==> config.mk <==
export PLATFORM = asap7
export DESIGN_NAME = sys_bus_arbiter_flat
export DESIGN_NICKNAME = d
export VERILOG_FILES = /design/src/rtl/sys_bus_pkg.sv /design/src/rtl/sys_bus_arbiter_if.sv /design/src/rtl/bus_xfer_timer.sv /design/src/rtl/sys_bus_arbiter.sv /design/src/flat_wrapper.sv
export SDC_FILE = /design/constraint.sdc
export NUM_CORES = 1
export LEC_CHECK = 0
export ABC_AREA = 1
export BUFFER_PORTS_ARGS = -buffer_cell BUFx4_ASAP7_75t_R
export CAP_MARGIN = 20
export CORE_ASPECT_RATIO = 0.6
export CORE_MARGIN = 1
export CORE_UTILIZATION = 50
export CORNER = BC
export CTS_BUF_LIST = BUFx4_ASAP7_75t_R
export DETAILED_ROUTE_END_ITERATION = 10
export GPL_ROUTABILITY_DRIVEN = 0
export GPL_TIMING_DRIVEN = 1
export PLACE_DENSITY_LB_ADDON = 0.3
export SYNTH_ARGS = -nofsm -noshare
export SYNTH_HDL_FRONTEND = slang
export SYNTH_SLANG_ARGS = --single-unit
==> constraint.sdc <==
# times in ps, capacitances in fF
create_clock -name clk -period 221 [get_ports clk]
set_input_delay 44.2 -clock clk [delete_from_list [all_inputs] [get_ports clk]]
set_output_delay 44.2 -clock clk [all_outputs]
set_load 5 [all_outputs]
==> src/rtl/sys_bus_pkg.sv <==
// sys_bus_pkg: shared types and constants for the sys_bus arbiter slice.
package sys_bus_pkg;
    localparam int BUS_AW = 64;
    localparam int BUS_DW = 64;

    typedef enum logic [1:0] {
        ARB_IDLE     = 2'd0,
        ARB_IF_XFER  = 2'd1,
        ARB_MEM_XFER = 2'd2,
        ARB_DONE     = 2'd3
    } arb_state_e;

    localparam logic OWN_IF  = 1'b0;
    localparam logic OWN_MEM = 1'b1;

    localparam logic [2:0] CTRL_NONE = 3'b000;
    localparam logic [2:0] CTRL_8    = 3'b001;
    localparam logic [2:0] CTRL_32   = 3'b010;
    localparam logic [2:0] CTRL_64   = 3'b011;
    localparam logic [2:0] CTRL_16   = 3'b100;
    localparam logic [2:0] CTRL_FETCH32 = CTRL_32;
endpackage

==> src/rtl/sys_bus_arbiter_if.sv <==
// sys_bus_arbiter_if: fetch port, load/store port and sys_bus signals of the arbiter.
interface sys_bus_arbiter_if;
    import sys_bus_pkg::*;
    logic              if_req;
    logic [BUS_AW-1:0] if_addr;
    logic              if_gnt;
    logic              if_rvalid;
    logic [31:0]       if_rdata;
    logic              mem_req;
    logic [BUS_AW-1:0] mem_addr;
    logic [2:0]        mem_rd_ctrl;
    logic [2:0]        mem_wr_ctrl;
    logic [BUS_DW-1:0] mem_wdata;
    logic              mem_gnt;
    logic              mem_rvalid;
    logic [BUS_DW-1:0] mem_rdata;
    logic              mem_busy;
    logic              xfer_err;
    logic [2:0]        bus_rd_ctrl;
    logic [2:0]        bus_wr_ctrl;
    logic [BUS_AW-1:0] bus_addr;
    logic [BUS_DW-1:0] bus_din;
    logic [BUS_DW-1:0] bus_dout;
    logic              bus_ready;

    modport slave (
        input  if_req, if_addr, mem_req, mem_addr, mem_rd_ctrl, mem_wr_ctrl, mem_wdata,
               bus_dout, bus_ready,
        output if_gnt, if_rvalid, if_rdata, mem_gnt, mem_rvalid, mem_rdata, mem_busy,
               xfer_err, bus_rd_ctrl, bus_wr_ctrl, bus_addr, bus_din
    );
    modport master (
        output if_req, if_addr, mem_req, mem_addr, mem_rd_ctrl, mem_wr_ctrl, mem_wdata,
               bus_dout, bus_ready,
        input  if_gnt, if_rvalid, if_rdata, mem_gnt, mem_rvalid, mem_rdata, mem_busy,
               xfer_err, bus_rd_ctrl, bus_wr_ctrl, bus_addr, bus_din
    );
endinterface

==> src/rtl/bus_xfer_timer.sv <==
// bus_xfer_timer: 8-bit saturating transfer timeout counter with clear, enable and expired flag.
module bus_xfer_timer #(
    parameter int LIMIT = 255
) (
    input  logic clk,
    input  logic rst,
    input  logic i_clr,
    input  logic i_en,
    output logic o_expired
);
    logic [7:0] r_cnt;

    always_ff @(posedge clk) begin
        if (!rst)
            r_cnt <= 8'd0;
        else if (i_clr)
            r_cnt <= 8'd0;
        else if (i_en && r_cnt != 8'(LIMIT))
            r_cnt <= r_cnt + 8'd1;
    end

    // Flags the cycle whose stall would bring the count to LIMIT, so LIMIT waiting cycles elapse.
    assign o_expired = r_cnt >= 8'(LIMIT - 1);
endmodule

==> src/rtl/sys_bus_arbiter.sv <==
// sys_bus_arbiter: registered grant FSM sharing sys_bus between IF fetch and MEM load/store.
// Optional ARB_STARVE_GUARD_EN forces an IF grant after STARVE_MAX consecutive MEM grants.
module sys_bus_arbiter
    import sys_bus_pkg::*;
#(
    parameter logic [2:0] IF_RD_CTRL  = CTRL_FETCH32,
    parameter int         TIMEOUT_CYC = 255,
    parameter int         STARVE_MAX  = 4
) (
    input logic              clk,
    input logic              rst,
    sys_bus_arbiter_if.slave io_bus
);
    localparam logic [1:0] S_IDLE     = ARB_IDLE;
    localparam logic [1:0] S_IF_XFER  = ARB_IF_XFER;
    localparam logic [1:0] S_MEM_XFER = ARB_MEM_XFER;
    localparam logic [1:0] S_DONE     = ARB_DONE;

    logic [1:0]        r_state;
    logic              r_owner;
    logic              r_err;
    logic [BUS_AW-1:0] r_addr;
    logic [2:0]        r_rd;
    logic [2:0]        r_wr;
    logic [BUS_DW-1:0] r_wdata;
    logic [BUS_DW-1:0] r_mem_rdata;
    logic [31:0]       r_if_rdata;

    logic w_idle, w_xfer, w_done, w_force_if, w_gnt_if, w_gnt_mem, w_expired, w_finish, w_store;

    assign w_idle    = r_state == S_IDLE;
    assign w_xfer    = r_state == S_IF_XFER || r_state == S_MEM_XFER;
    assign w_done    = r_state == S_DONE;
    assign w_store   = io_bus.mem_wr_ctrl != CTRL_NONE;
    assign w_gnt_mem = w_idle && io_bus.mem_req && !w_force_if;
    assign w_gnt_if  = w_idle && io_bus.if_req && (!io_bus.mem_req || w_force_if);
    assign w_finish  = w_xfer && (io_bus.bus_ready || w_expired);

`ifdef ARB_STARVE_GUARD_EN
    logic [2:0] r_starve;

    assign w_force_if = io_bus.if_req && r_starve >= 3'(STARVE_MAX);

    always_ff @(posedge clk) begin
        if (!rst)
            r_starve <= 3'd0;
        else if (w_gnt_if)
            r_starve <= 3'd0;
        else if (w_gnt_mem && io_bus.if_req && r_starve != 3'd7)
            r_starve <= r_starve + 3'd1;
    end
`else
    assign w_force_if = 1'b0;
`endif

    bus_xfer_timer #(.LIMIT(TIMEOUT_CYC)) u_timer (
        .clk       (clk),
        .rst       (rst),
        .i_clr     (w_idle),
        .i_en      (w_xfer && !io_bus.bus_ready),
        .o_expired (w_expired)
    );

    // Bus controls are resolved at grant time so XFER drives registers only.
    always_ff @(posedge clk) begin
        if (!rst) begin
            r_state     <= S_IDLE;
            r_owner     <= OWN_IF;
            r_err       <= 1'b0;
            r_addr      <= '0;
            r_rd        <= CTRL_NONE;
            r_wr        <= CTRL_NONE;
            r_wdata     <= '0;
            r_mem_rdata <= '0;
            r_if_rdata  <= '0;
        end else if (w_gnt_mem) begin
            r_state <= S_MEM_XFER;
            r_owner <= OWN_MEM;
            r_addr  <= io_bus.mem_addr;
            r_wr    <= io_bus.mem_wr_ctrl;
            r_rd    <= w_store ? CTRL_NONE : io_bus.mem_rd_ctrl;
            r_wdata <= w_store ? io_bus.mem_wdata : '0;
        end else if (w_gnt_if) begin
            r_state <= S_IF_XFER;
            r_owner <= OWN_IF;
            r_addr  <= io_bus.if_addr;
            r_rd    <= IF_RD_CTRL;
            r_wr    <= CTRL_NONE;
            r_wdata <= '0;
        end else if (w_finish) begin
            r_state <= S_DONE;
            r_err   <= !io_bus.bus_ready;
            if (r_owner == OWN_MEM)
                r_mem_rdata <= io_bus.bus_ready ? io_bus.bus_dout : '0;
            else
                r_if_rdata <= io_bus.bus_ready ? io_bus.bus_dout[31:0] : 32'd0;
        end else if (w_done) begin
            r_state <= S_IDLE;
            r_err   <= 1'b0;
        end
    end

    assign io_bus.if_gnt      = w_gnt_if;
    assign io_bus.mem_gnt     = w_gnt_mem;
    assign io_bus.if_rvalid   = w_done && r_owner == OWN_IF;
    assign io_bus.mem_rvalid  = w_done && r_owner == OWN_MEM;
    assign io_bus.xfer_err    = w_done && r_err;
    assign io_bus.if_rdata    = r_if_rdata;
    assign io_bus.mem_rdata   = r_mem_rdata;
    assign io_bus.mem_busy    = io_bus.mem_req || r_state == S_MEM_XFER || (w_done && r_owner == OWN_MEM);
    assign io_bus.bus_rd_ctrl = w_xfer ? r_rd : CTRL_NONE;
    assign io_bus.bus_wr_ctrl = w_xfer ? r_wr : CTRL_NONE;
    assign io_bus.bus_addr    = w_xfer ? r_addr : '0;
    assign io_bus.bus_din     = w_xfer ? r_wdata : '0;
endmodule

==> src/flat_wrapper.sv <==
// flat-port wrapper written by rule: the top's interface ports become plain ports
module sys_bus_arbiter_flat import sys_bus_pkg::*;
#(
    parameter logic [2:0] IF_RD_CTRL  = CTRL_FETCH32,
    parameter int         TIMEOUT_CYC = 255,
    parameter int         STARVE_MAX  = 4
)
  (clk, rst, io_bus_if_req, io_bus_if_addr, io_bus_mem_req, io_bus_mem_addr, io_bus_mem_rd_ctrl, io_bus_mem_wr_ctrl, io_bus_mem_wdata, io_bus_bus_dout, io_bus_bus_ready, io_bus_if_gnt, io_bus_if_rvalid, io_bus_if_rdata, io_bus_mem_gnt, io_bus_mem_rvalid, io_bus_mem_rdata, io_bus_mem_busy, io_bus_xfer_err, io_bus_bus_rd_ctrl, io_bus_bus_wr_ctrl, io_bus_bus_addr, io_bus_bus_din);
  sys_bus_arbiter_if io_bus_i ();
  input logic clk;
  input logic rst;
  input wire logic [$bits(io_bus_i.if_req)-1:0] io_bus_if_req;
  input wire logic [$bits(io_bus_i.if_addr)-1:0] io_bus_if_addr;
  input wire logic [$bits(io_bus_i.mem_req)-1:0] io_bus_mem_req;
  input wire logic [$bits(io_bus_i.mem_addr)-1:0] io_bus_mem_addr;
  input wire logic [$bits(io_bus_i.mem_rd_ctrl)-1:0] io_bus_mem_rd_ctrl;
  input wire logic [$bits(io_bus_i.mem_wr_ctrl)-1:0] io_bus_mem_wr_ctrl;
  input wire logic [$bits(io_bus_i.mem_wdata)-1:0] io_bus_mem_wdata;
  input wire logic [$bits(io_bus_i.bus_dout)-1:0] io_bus_bus_dout;
  input wire logic [$bits(io_bus_i.bus_ready)-1:0] io_bus_bus_ready;
  output wire logic [$bits(io_bus_i.if_gnt)-1:0] io_bus_if_gnt;
  output wire logic [$bits(io_bus_i.if_rvalid)-1:0] io_bus_if_rvalid;
  output wire logic [$bits(io_bus_i.if_rdata)-1:0] io_bus_if_rdata;
  output wire logic [$bits(io_bus_i.mem_gnt)-1:0] io_bus_mem_gnt;
  output wire logic [$bits(io_bus_i.mem_rvalid)-1:0] io_bus_mem_rvalid;
  output wire logic [$bits(io_bus_i.mem_rdata)-1:0] io_bus_mem_rdata;
  output wire logic [$bits(io_bus_i.mem_busy)-1:0] io_bus_mem_busy;
  output wire logic [$bits(io_bus_i.xfer_err)-1:0] io_bus_xfer_err;
  output wire logic [$bits(io_bus_i.bus_rd_ctrl)-1:0] io_bus_bus_rd_ctrl;
  output wire logic [$bits(io_bus_i.bus_wr_ctrl)-1:0] io_bus_bus_wr_ctrl;
  output wire logic [$bits(io_bus_i.bus_addr)-1:0] io_bus_bus_addr;
  output wire logic [$bits(io_bus_i.bus_din)-1:0] io_bus_bus_din;
  assign io_bus_i.if_req = io_bus_if_req;
  assign io_bus_i.if_addr = io_bus_if_addr;
  assign io_bus_i.mem_req = io_bus_mem_req;
  assign io_bus_i.mem_addr = io_bus_mem_addr;
  assign io_bus_i.mem_rd_ctrl = io_bus_mem_rd_ctrl;
  assign io_bus_i.mem_wr_ctrl = io_bus_mem_wr_ctrl;
  assign io_bus_i.mem_wdata = io_bus_mem_wdata;
  assign io_bus_i.bus_dout = io_bus_bus_dout;
  assign io_bus_i.bus_ready = io_bus_bus_ready;
  assign io_bus_if_gnt = io_bus_i.if_gnt;
  assign io_bus_if_rvalid = io_bus_i.if_rvalid;
  assign io_bus_if_rdata = io_bus_i.if_rdata;
  assign io_bus_mem_gnt = io_bus_i.mem_gnt;
  assign io_bus_mem_rvalid = io_bus_i.mem_rvalid;
  assign io_bus_mem_rdata = io_bus_i.mem_rdata;
  assign io_bus_mem_busy = io_bus_i.mem_busy;
  assign io_bus_xfer_err = io_bus_i.xfer_err;
  assign io_bus_bus_rd_ctrl = io_bus_i.bus_rd_ctrl;
  assign io_bus_bus_wr_ctrl = io_bus_i.bus_wr_ctrl;
  assign io_bus_bus_addr = io_bus_i.bus_addr;
  assign io_bus_bus_din = io_bus_i.bus_din;
  sys_bus_arbiter #(.IF_RD_CTRL(IF_RD_CTRL), .TIMEOUT_CYC(TIMEOUT_CYC), .STARVE_MAX(STARVE_MAX)) u_core (.clk(clk), .rst(rst), .io_bus(io_bus_i));
endmodule
* After elaboration in Yosys (flattened, before gate mapping)
Cells that the tools add are included.
Storage, ports and cells: logic and storage cells 71, bits in registers 242, input port bits 267, output and inout port bits 236
Cells by class: add/subtract/negate cells 1, bitwise gates (word level) 4, reduce and logical (&&, ||, !) cells 26, magnitude comparators 1, muxes and demuxes 24, eq/ne operators 4
Operators with widths (number):
- 2-to-1 mux 64 bit | 8
- 2-to-1 mux 32 bit | 1
- 2-to-1 mux 3 bit | 7
- logical AND 1 bit | 9
- adder 8 x 1 -> 8 bit (second input constant) | 1
- >= comparator 8 bit (second input constant) | 1
- 2-to-1 mux 2 bit | 4
- != test 8 bit (second input constant) | 1
- AND reduction 4 bit | 2
- nonzero test 3 bit | 2
- == test 2 bit (second input constant) | 2
- logical OR 1 bit | 4
- 2-to-1 mux 1 bit | 4
- inverter 1 bit | 4
- nonzero test 2 bit | 2
- nonzero test 4 bit | 1
- OR reduction 2 bit | 2
- AND reduction 3 bit | 1
- == test 2 x 1 -> 1 bit (second input constant) | 1
- logical NOT 1 bit | 2
- logical NOT 2 bit | 1

* Logic depth before layout (Yosys ltp)
Gate-level depths: netlist of the first run.
word-level depth 6, gate-level depth with buffers 8, mapped depth without buffers 6

* Hierarchy
Synthesis of the first run repeated with hierarchy kept, for this count alone.
Second synthesis, totals: cells, all modules 1675, area, all modules 202.166 um2
Modules (own cells, without submodules):
- sys_bus_arbiter | cells each 1613, area each 194.585 um2, instances 1, seq. area each 68.234 um2
- bus_xfer_timer | cells each 62, area each 7.582 um2, instances 1, seq. area each 2.333 um2

* Worst setup path before layout of the first run
No wires, ideal clock.
path kind flip-flop to output port, start point register u_core.r_state[1], end point output io_bus_bus_addr[14], slack -8.0 ps, stages on the path, launching flop included 7, data arrival time 184.8 ps, data required time 176.8 ps, cells stage by stage DFFHQNx1 -> XOR2x2 -> INVx2 -> BUFx3 -> BUFx3 -> BUFx3 -> NOR2x1
Between the ends: longest elaborated chain between the ends 3, elaborated cells between the ends (all ways) 4, those cells by class 2 x eq/ne; 1 x mux; 1 x reduce/logical
RTL lines:
- start: declaration | RTL line sys_bus_arbiter.sv:19 | logic [1:0] r_state;
- start signal: assignment | RTL line sys_bus_arbiter.sv:67 | r_state <= S_IDLE;
- start signal: assignment | RTL line sys_bus_arbiter.sv:77 | r_state <= S_MEM_XFER;
- start signal: assignment | RTL line sys_bus_arbiter.sv:84 | r_state <= S_IF_XFER;
- == test 2 x 1 -> 1 bit / == test 2 bit (equally long branches) | RTL line sys_bus_arbiter.sv:32 | assign w_xfer = r_state == S_IF_XFER || r_state == S_MEM_XFER;
- logical OR 1 bit * | RTL line sys_bus_arbiter.sv:32
- 2-to-1 mux 64 bit * | RTL line sys_bus_arbiter.sv:113 | assign io_bus.bus_addr = w_xfer ? r_addr : '0;
- end: declaration | RTL line flat_wrapper.sv:31 | output wire logic [$bits(io_bus_i.bus_addr)-1:0] io_bus_bus_addr;
Mark *: on every way between the ends. The rest lies on a longest branch, timed or not.

* Worst setup path in the final report of the first run
start point register u_core.r_state[1], end point output io_bus_bus_addr[25]
Same word-level chain as after synthesis.

==> flow_summary.yaml, run 1 <==
die:
  die-area_um2: 457
  initial_core_util: 0.504
  die_w_um: 26.9
  floorplan.rows: 55
  die_h_um: 17.0
  ios: 503
  core_area_um2: 370
yosys:
  synth_top_area_share: 0.378
  netlist_area_um2: 186
  synth_area_leaders: "DFFHQNx1 38%, AOI21x1 11%, OA21x2 7.1%"
  synth_most_common_cell: "INVx1"
  yosysTopAreaCell: "DFFHQNx1"
  ys.flop_type: "DFFHQNx1"
  synthTopCellsByCount: "249 x INVx1, 242 x DFFHQNx1, 171 x AOI21x1"
  syn_nets: 1791
  ys_types: 26
  ys_seq_area_frac: 0.378
  ys_ff_latch: 242
  synthCells: 1524
  yosysWarningCount: 1
  async_flop_share: 0
  syn_area_per_cell_um2: 0.122
sta:
  hold_slack_ps: 3.26
  maxSlewViolCount: 0
  fin_crit_ps: 270
  relSlewSlack: 0.622
  tightest_slew_ps: 121
  max_freq_mhz: 3700
  fin_crit_sh: 1.22
  setup_viol: 184
  hold_violations: 0
  rsz0062_at_grt: "yes"
  setup_ws_ps: -49.4
  worst_clock_skew_ps: 4.72
critical_path:
  rrSetupSlack_ps: -6
  reg2reg_from: "u_core.r_state[1]"
  path_cells: "XOR2x2 > INVx5 > BUFx12f > NOR2x1 > BUFx6f"
  cp-end-kind: "output pin"
  crit_end: "io_bus_bus_addr[25]"
  startpoint_type: "flip-flop"
  reg2reg_to: "u_core.r_wdata[60]"
  crit_slowest_cell: "DFFHQNx2"
  worstPathArrival_ps: 226
  max_stage_delay_ps: 44
  path_max_fanout: 13
  reg2reg_depth: 11
  critPathRequiredTime_ps: 177
  startpoint: "u_core.r_state[1]"
  worstSetupPathType: "reg -> out"
route:
  drtIter0Drc: 236
  drtPass1Iterations: 3
  ant_nets: 0
  post_drt_wl_per_cell_um: 2.42
  drcViolationCount: 0
  routed_wl_mm: 5.59
  vias_per_cell: 7.18
  vias: 16500
clock_network:
  numCtsBuffers: 41
  clock_sinks: 242
  clk_pin_slew_ps: 14
  clk_path_buf_depth: 3
  insertion_delay_ps: 70
  h-tree-depth: 2
  cts_tree: "done"
  clockRootBuffer: "BUFx4"
placement:
  hpwl_mm: 4.03
  portBuffers: 502
power_and_ir_drop:
  switching_share: 0.348
  intPower_mw: 3.55
  cellPowerDensity_nw_per_um2: 20500
  vdd.ir_drop.worst_uv: 5690
  pwr-share-clk: 0.227
  switchingPower_mw: 1.89
  p_comb_frac: 0.408
  leakage_nw: 177
  power_mw: 5.45
  p_seq_frac: 0.365
worst_hold_path:
  hp-class: "in -> reg"
global_route:
  grt.overflow.total: 0
  grt.total_usage: 0.139
  grt_max_degree: 66
  grt_pass1_wl_mm: 8.11
  grt_pass1_vias: 15300
cells_and_area:
  nets: 2442
  drive_above_1_share: 0.483
  diodes: 0
  fillers: 1779
  final-seq-area_um2: 70.6
  layout-area-overhead-vs-synth_pct: 42.9
  multiInputGateArea_um2: 95.1
job:
  maxCapViolCount: 0
run_status:
  violations: "negative setup slack"
  outcome: "finished, violations left"
[cells by family after synthesis]
family	after synthesis	share of synthesized area
XOR/XNOR	4	0.00344
flip-flops	242	0.378
AND/OR/NAND/NOR	342	0.171
AO/OA/AOI/OAI	542	0.328
buffers and inverters	394	0.119
[power groups by stage]
stage / registers (mW) / clock network [mW] / logic [mW]
2_1_floorplan: 2.02 / 0 / 1.36
3_3_place_gp: 2.03 / 0 / 1.85
3_5_place_dp: 2.04 / 0 / 1.86
4_1_cts: 1.99 / 1.24 / 2.05
5_1_grt: 1.99 / 1.30 / 2.30
6_report: 1.99 / 1.24 / 2.22
[worst min path at each step]
stage	start	end	slack, ps	depth (start not counted)
floorplan	u_core.r_rd[1]	u_core.r_rd[1]	37	1
global placement	u_core.u_timer.r_cnt[7]	u_core.u_timer.r_cnt[7]	38	1
detailed placement	u_core.u_timer.r_cnt[7]	u_core.u_timer.r_cnt[7]	38	1
CTS	io_bus_mem_wdata[52]	u_core.r_wdata[52]	0.04	4
global route	io_bus_mem_wdata[58]	u_core.r_wdata[58]	-0.04	4
finish	io_bus_mem_wdata[58]	u_core.r_wdata[58]	3	4
[final cells by class]
| type | count | area share |
|---|---|---|
| clock buffer | 58 | 0.0222 |
| clock inverter | 5 | 0.00109 |
| inverter | 250 | 0.0419 |
| multi-input combinational | 888 | 0.357 |
| sequential | 242 | 0.265 |
| tap | 110 | 0.0120 |
| timing repair buffer | 752 | 0.301 |
[what timing repair did]
| action | in CTS | in global routing |
|---|---|---|
| setup endpoints to repair | 140 | 359 |
| pin swaps | 5 | 45 |
| endpoints found under the hold margin | 90 | 40 |
| hold buffers | 99 | 41 |
| resized for setup | 153 | 91 |
| cloned | 4 | 7 |
| setup buffers | 16 | 15 |
[worst max-delay path, delay by kind of cell (launching register included)]
family	cells	cell delay (ps)
xor+xnor	1	36
buf+inv	3	53
simple gates	1	14
flops	1	44
[sequential cells by signal, indices dropped and copies added (netlist names)]
| name | cells |
|---|---|
| u_core.io_bus.if_rdata | 32 |
| u_core.io_bus.mem_rdata | 64 |
| u_core.r_addr | 64 |
| u_core.r_err | 1 |
| u_core.r_owner | 1 |
| u_core.r_rd | 3 |
| u_core.r_state | 2 |
| u_core.r_wdata | 64 |
| u_core.r_wr | 3 |
| u_core.u_timer.r_cnt | 8 |
[routing by layer]
metal  global-route usage  wire length [um]  vias to the layer above  share of wire
M5                 0.0611               448                        0          0.080
M1                      -                 -                     6318              -
M7                      0                 0                        -              0
M4                 0.0560               648                      469           0.12
M2                  0.299              1930                     8516           0.35
M3                  0.268              2560                     1241           0.46
M6                      0                 0                        0              0
[layout by cell type (no fill, tap or decap), drive strengths merged]
master  instances
AO21           72
XOR2            4
OA21          129
AOI22          65
INV           255
AND4            1
NOR2          144
OR2             1
OR3             1
AOI21         171
NAND2          12
OAI21         102
OR4            99
NAND3           1
DFFHQN        242
OR5             1
AND2           77
AND3            5
AO22            3
BUF           810
[through the flow]
step	area, um^2	util	cells	TNS [ps]	setup WS (ps)
4_1_cts	258	0.698	2246	-6388	-48.9
5_1_grt	266	0.720	2305	-7635	-59.2
3_3_place_gp	238	0.644	2064	0	20.4
2_1_floorplan	186	-	1524	-201	-4.03
3_5_place_dp	238	0.644	2064	0	20.8
6_report	266	0.720	2305	-5992	-49.4
Power figures use the tool's default switching activity.
==> run 2, diff against run 1 <==
HOLD_SLACK_MARGIN = 10.0   (was not set)
==> flow_summary.yaml, run 2 (synthesis results as in run 1) <==
critical_path:
  max_stage_delay_ps: 42
  cp-end-kind: "output pin"
  crit_slowest_cell: "DFFHQNx1"
  critPathRequiredTime_ps: 177
  worstPathArrival_ps: 227
  path_max_fanout: 31
  critPathBufInv: 2
  path_delay_family: "buffers and inverters"
  startpoint_type: "flip-flop"
  path_cells: "XOR2x2 > BUFx6f > AND2x2 > BUFx4"
  worstSetupPathType: "reg -> out"
die:
  core_area_um2: 370
  die-area_um2: 457
  ios: 503
  die_h_um: 17.0
  initial_core_util: 0.504
  die_w_um: 26.9
  floorplan.rows: 55
sta:
  worst_clock_skew_ps: 5.16
  fin_crit_ps: 271
  hold_violations: 0
  rsz0062_at_grt: "yes"
  setup_viol: 182
  tightest_slew_ps: 146
  relSlewSlack: 0.543
  setup_ws_ps: -50.0
  fin_crit_sh: 1.23
  max_freq_mhz: 3690
  maxSlewViolCount: 0
placement:
  dpl-instance-area_um2: 238
  portBuffers: 502
  hpwl_mm: 4.03
  dp_slack_ps: 20.8
  placed_cells: 2064
route:
  vias: 17100
  drtPass1Iterations: 4
  post_drt_wl_per_cell_um: 2.34
  vias_per_cell: 7.05
  drcViolationCount: 0
  routed_wl_mm: 5.66
  drtIter0Drc: 250
  ant_nets: 0
cells_and_area:
  layout-area-overhead-vs-synth_pct: 46.7
  fin_area_um2: 274
  final_cell_count_no_fill: 2420
  drive_above_1_share: 0.508
  final_core_util: 0.740
  diodes: 0
  nets: 2557
  final_common_cell: "BUFx4"
  layout_common_cells: "495 x BUFx4, 269 x BUFx2, 243 x INVx1"
clock_network:
  cts_tree: "done"
  numCtsBuffers: 41
  clockRootBuffer: "BUFx4"
  clk_pin_slew_ps: 15
  clk_path_buf_depth: 3
  h-tree-depth: 2
  clock_sinks: 242
  insertion_delay_ps: 70
global_route:
  m2_usage: 0.302
  grt_pass1_vias: 16300
  grtUsagem4: 0.0583
  grt_pass1_wl_mm: 8.48
  m3_usage: 0.293
  busiest_layer: "M2"
  grt.overflow.total: 0
  grt.total_usage: 0.145
  grt_max_degree: 66
job:
  maxCapViolCount: 0
power_and_ir_drop:
  power_mw: 5.44
  vdd.ir_drop.worst_uv: 5710
  cellPowerDensity_nw_per_um2: 19900
  leakage_nw: 180
worst_hold_path:
  hp-class: "in -> reg"
run_status:
  violations: "negative setup slack"
  outcome: "finished, violations left"
## run 2: cell type report
cell class              count  area [um^2]
clock inverters             5        0.292
multi-input cells         888         94.9
fillers                  1678         96.1
clock buffers              58         5.92
repair buffers            867         87.4
well taps                 110         3.21
flip-flops and latches    242         70.6
inverters                 250         11.2
## run 2: routing by layer
layer	part of all wire	up-vias	wire length (um)
M2	0.33	8789	1880
M3	0.47	1229	2680
M7	0.00018	-	1
M4	0.12	477	669
M5	0.076	4	431
M6	0	4	0
M1	-	6548	-
## run 2: through the flow
step / hold slack [ps] / setup TNS, ps
5_1_grt: 10.1 / -7567
6_report: 14.6 / -6228
2_1_floorplan: 36.7 / -201
3_3_place_gp: 38.4 / 0
4_1_cts: 10.1 / -6388
3_5_place_dp: 37.8 / 0
## run 2: final timing paths
path                                              start                          end  slack, ps  depth (start not counted)
worst max register to register        u_core.r_state[0]            u_core.r_addr[48]        -19                          8
worst max-delay path                  u_core.r_state[0]           io_bus_bus_din[33]        -50                          4
worst min register to register  u_core.u_timer.r_cnt[7]      u_core.u_timer.r_cnt[7]         39                          1
worst min-delay path                io_bus_bus_dout[63]  u_core.io_bus.mem_rdata[63]         15                          5
## run 2: worst min-delay path, stage by stage
cell and delay (ps):
BUFx2 10, BUFx4 17, INVx1 5, OR4x1 12
AOI21x1 7
## run 2: report_power, final
group	switching, mW	internal [mW]
logic	1.18	1.04
clock network	0.615	0.626
registers	0.101	1.89
total	1.89	3.55
## run 2: what timing repair did
action                     4_1_cts  5_1_grt
hold endpoints to repair       229        8
gates resized for setup        153       73
setup endpoints to repair      140      360
cloned                           4        1
pin swaps                        5       37
hold buffers                   261        8
setup buffers                   16        6
==> run 3, diff against run 2 <==
BUFFER_PORTS_ARGS = not set   (was -buffer_cell BUFx4_ASAP7_75t_R)
DONT_BUFFER_PORTS = 1   (was not set)
==> flow_summary.yaml, run 3 (synthesis results as in run 1) <==
sta:
  setup_ws_ps: -51.9
  setup_viol: 276
  max_freq_mhz: 3660
  relSlewSlack: 0.340
  worst_clock_skew_ps: 4.93
  maxSlewViolCount: 0
  fin_crit_ps: 273
  fin_crit_sh: 1.23
  hold_violations: 0
  tightest_slew_ps: 211
  rsz0062_at_grt: "yes"
route:
  routed_wl_mm: 6.67
  wl_m2_mm: 1.96
  drtPass1Iterations: 4
  wl_m4_um: 847
  drcViolationCount: 0
  m3_length_mm: 3.24
  post_drt_wl_per_cell_um: 2.71
  ant_nets: 0
  vias: 18400
  vias_per_cell: 7.47
  drtIter0Drc: 427
clock_network:
  clock_sinks: 242
  clk_path_buf_depth: 3
  numCtsBuffers: 40
  clockRootBuffer: "BUFx4"
  h-tree-depth: 2
  insertion_delay_ps: 71
  clk_pin_slew_ps: 15
  cts_tree: "done"
power_and_ir_drop:
  vdd.ir_drop.worst_uv: 5670
  cellPowerDensity_nw_per_um2: 21400
  leakage_nw: 169
critical_path:
  worstPathArrival_ps: 229
  max_stage_delay_ps: 42
  path_max_fanout: 14
  crit_slowest_cell: "DFFHQNx1"
  critPathRequiredTime_ps: 177
  path_cells: "XOR2x2 > BUFx6f > BUFx12f > AND2x4"
  startpoint_type: "flip-flop"
  worstSetupPathType: "reg -> out"
  cp-end-kind: "output pin"
global_route:
  grt_pass1_wl_mm: 7.99
  grt.overflow.total: 0
  grt_pass1_vias: 14800
  grt_max_degree: 71
  grt.total_usage: 0.138
cells_and_area:
  fillers: 1467
  nets: 2584
  final_common_cell: "BUFx2"
  drive_above_1_share: 0.522
  layout-area-overhead-vs-synth_pct: 43.1
  final_core_util: 0.722
  layout_common_cells: "724 x BUFx2, 242 x INVx1, 240 x DFFHQNx1"
  multiInputGateArea_um2: 99.6
  diodes: 0
  final-seq-area_um2: 70.6
die:
  initial_core_util: 0.504
  die_h_um: 17.0
  floorplan.rows: 55
  ios: 503
  core_area_um2: 370
  die-area_um2: 457
  die_w_um: 26.9
run_status:
  violations: "negative setup slack"
  outcome: "finished, violations left"
placement:
  hpwl_mm: 3.61
  dp_slack_ps: 14.5
  portBuffers: 0
job:
  maxCapViolCount: 0
worst_hold_path:
  hp-class: "in -> reg"
run 3: through the flow:
stage	area [um^2]	power, mW	hold slack (ps)	instances	TNS, ps
3_3_place_gp	189	3.56	37.4	1591	0
4_1_cts	231	5.22	-19.2	2027	-6332
5_1_grt	267	5.83	5.81	2458	-8330
6_report	267	5.72	11.7	2458	-7504
2_1_floorplan	186	3.38	36.7	1524	-201
3_5_place_dp	189	3.57	38.0	1591	0
run 3: area by class of cell:
class / count / area share
Multi-Input combinational cell: 888 / 0.373
Timing Repair Buffer: 894 / 0.281
Sequential cell: 242 / 0.265
Inverter: 250 / 0.0420
Clock buffer: 64 / 0.0245
Tap cell: 110 / 0.0120
Clock inverter: 9 / 0.00197
Timing Repair inverter: 1 / 0.000437
run 3: repair_timing:
action / in CTS / in global routing
gates resized for setup: 137 / 87
endpoints found under the setup margin: 140 / 259
hold endpoints to repair: 242 / 153
hold buffers: 339 / 410
cloned: 7 / 16
setup buffers: 17 / 25
pin swaps: 4 / 53
run 3: power breakdown:
part	switching, mW	internal [mW]
registers	0.111	1.88
logic	1.31	1.07
clock network	0.655	0.694
run 3: final timing paths:
kind                                           endpoint  depth (start not counted)                    start  slack, ps
worst max-delay path                 io_bus_bus_din[51]                          4        u_core.r_state[0]        -52
worst min-delay path                   u_core.r_addr[9]                          4        io_bus_if_addr[9]         12
worst max register to register        u_core.r_addr[51]                          7        u_core.r_state[1]        -37
worst min register to register  u_core.u_timer.r_cnt[7]                          1  u_core.u_timer.r_cnt[7]         39
run 3: metal layers:
metal	GRT usage	share of wire	vias to the layer above
M6	0	0	0
M1	-	-	6613
M2	0.282	0.29	9363
M3	0.270	0.49	1804
M4	0.0606	0.13	581
M7	0	0	-
M5	0.0649	0.093	0
run 3: worst max-delay path, delay by kind of cell, from the launching register on:
family	cells	cell delay, ps
flip-flops	1	42
XOR/XNOR	1	39
buffers and inverters	2	33
AND/OR/NAND/NOR	1	25
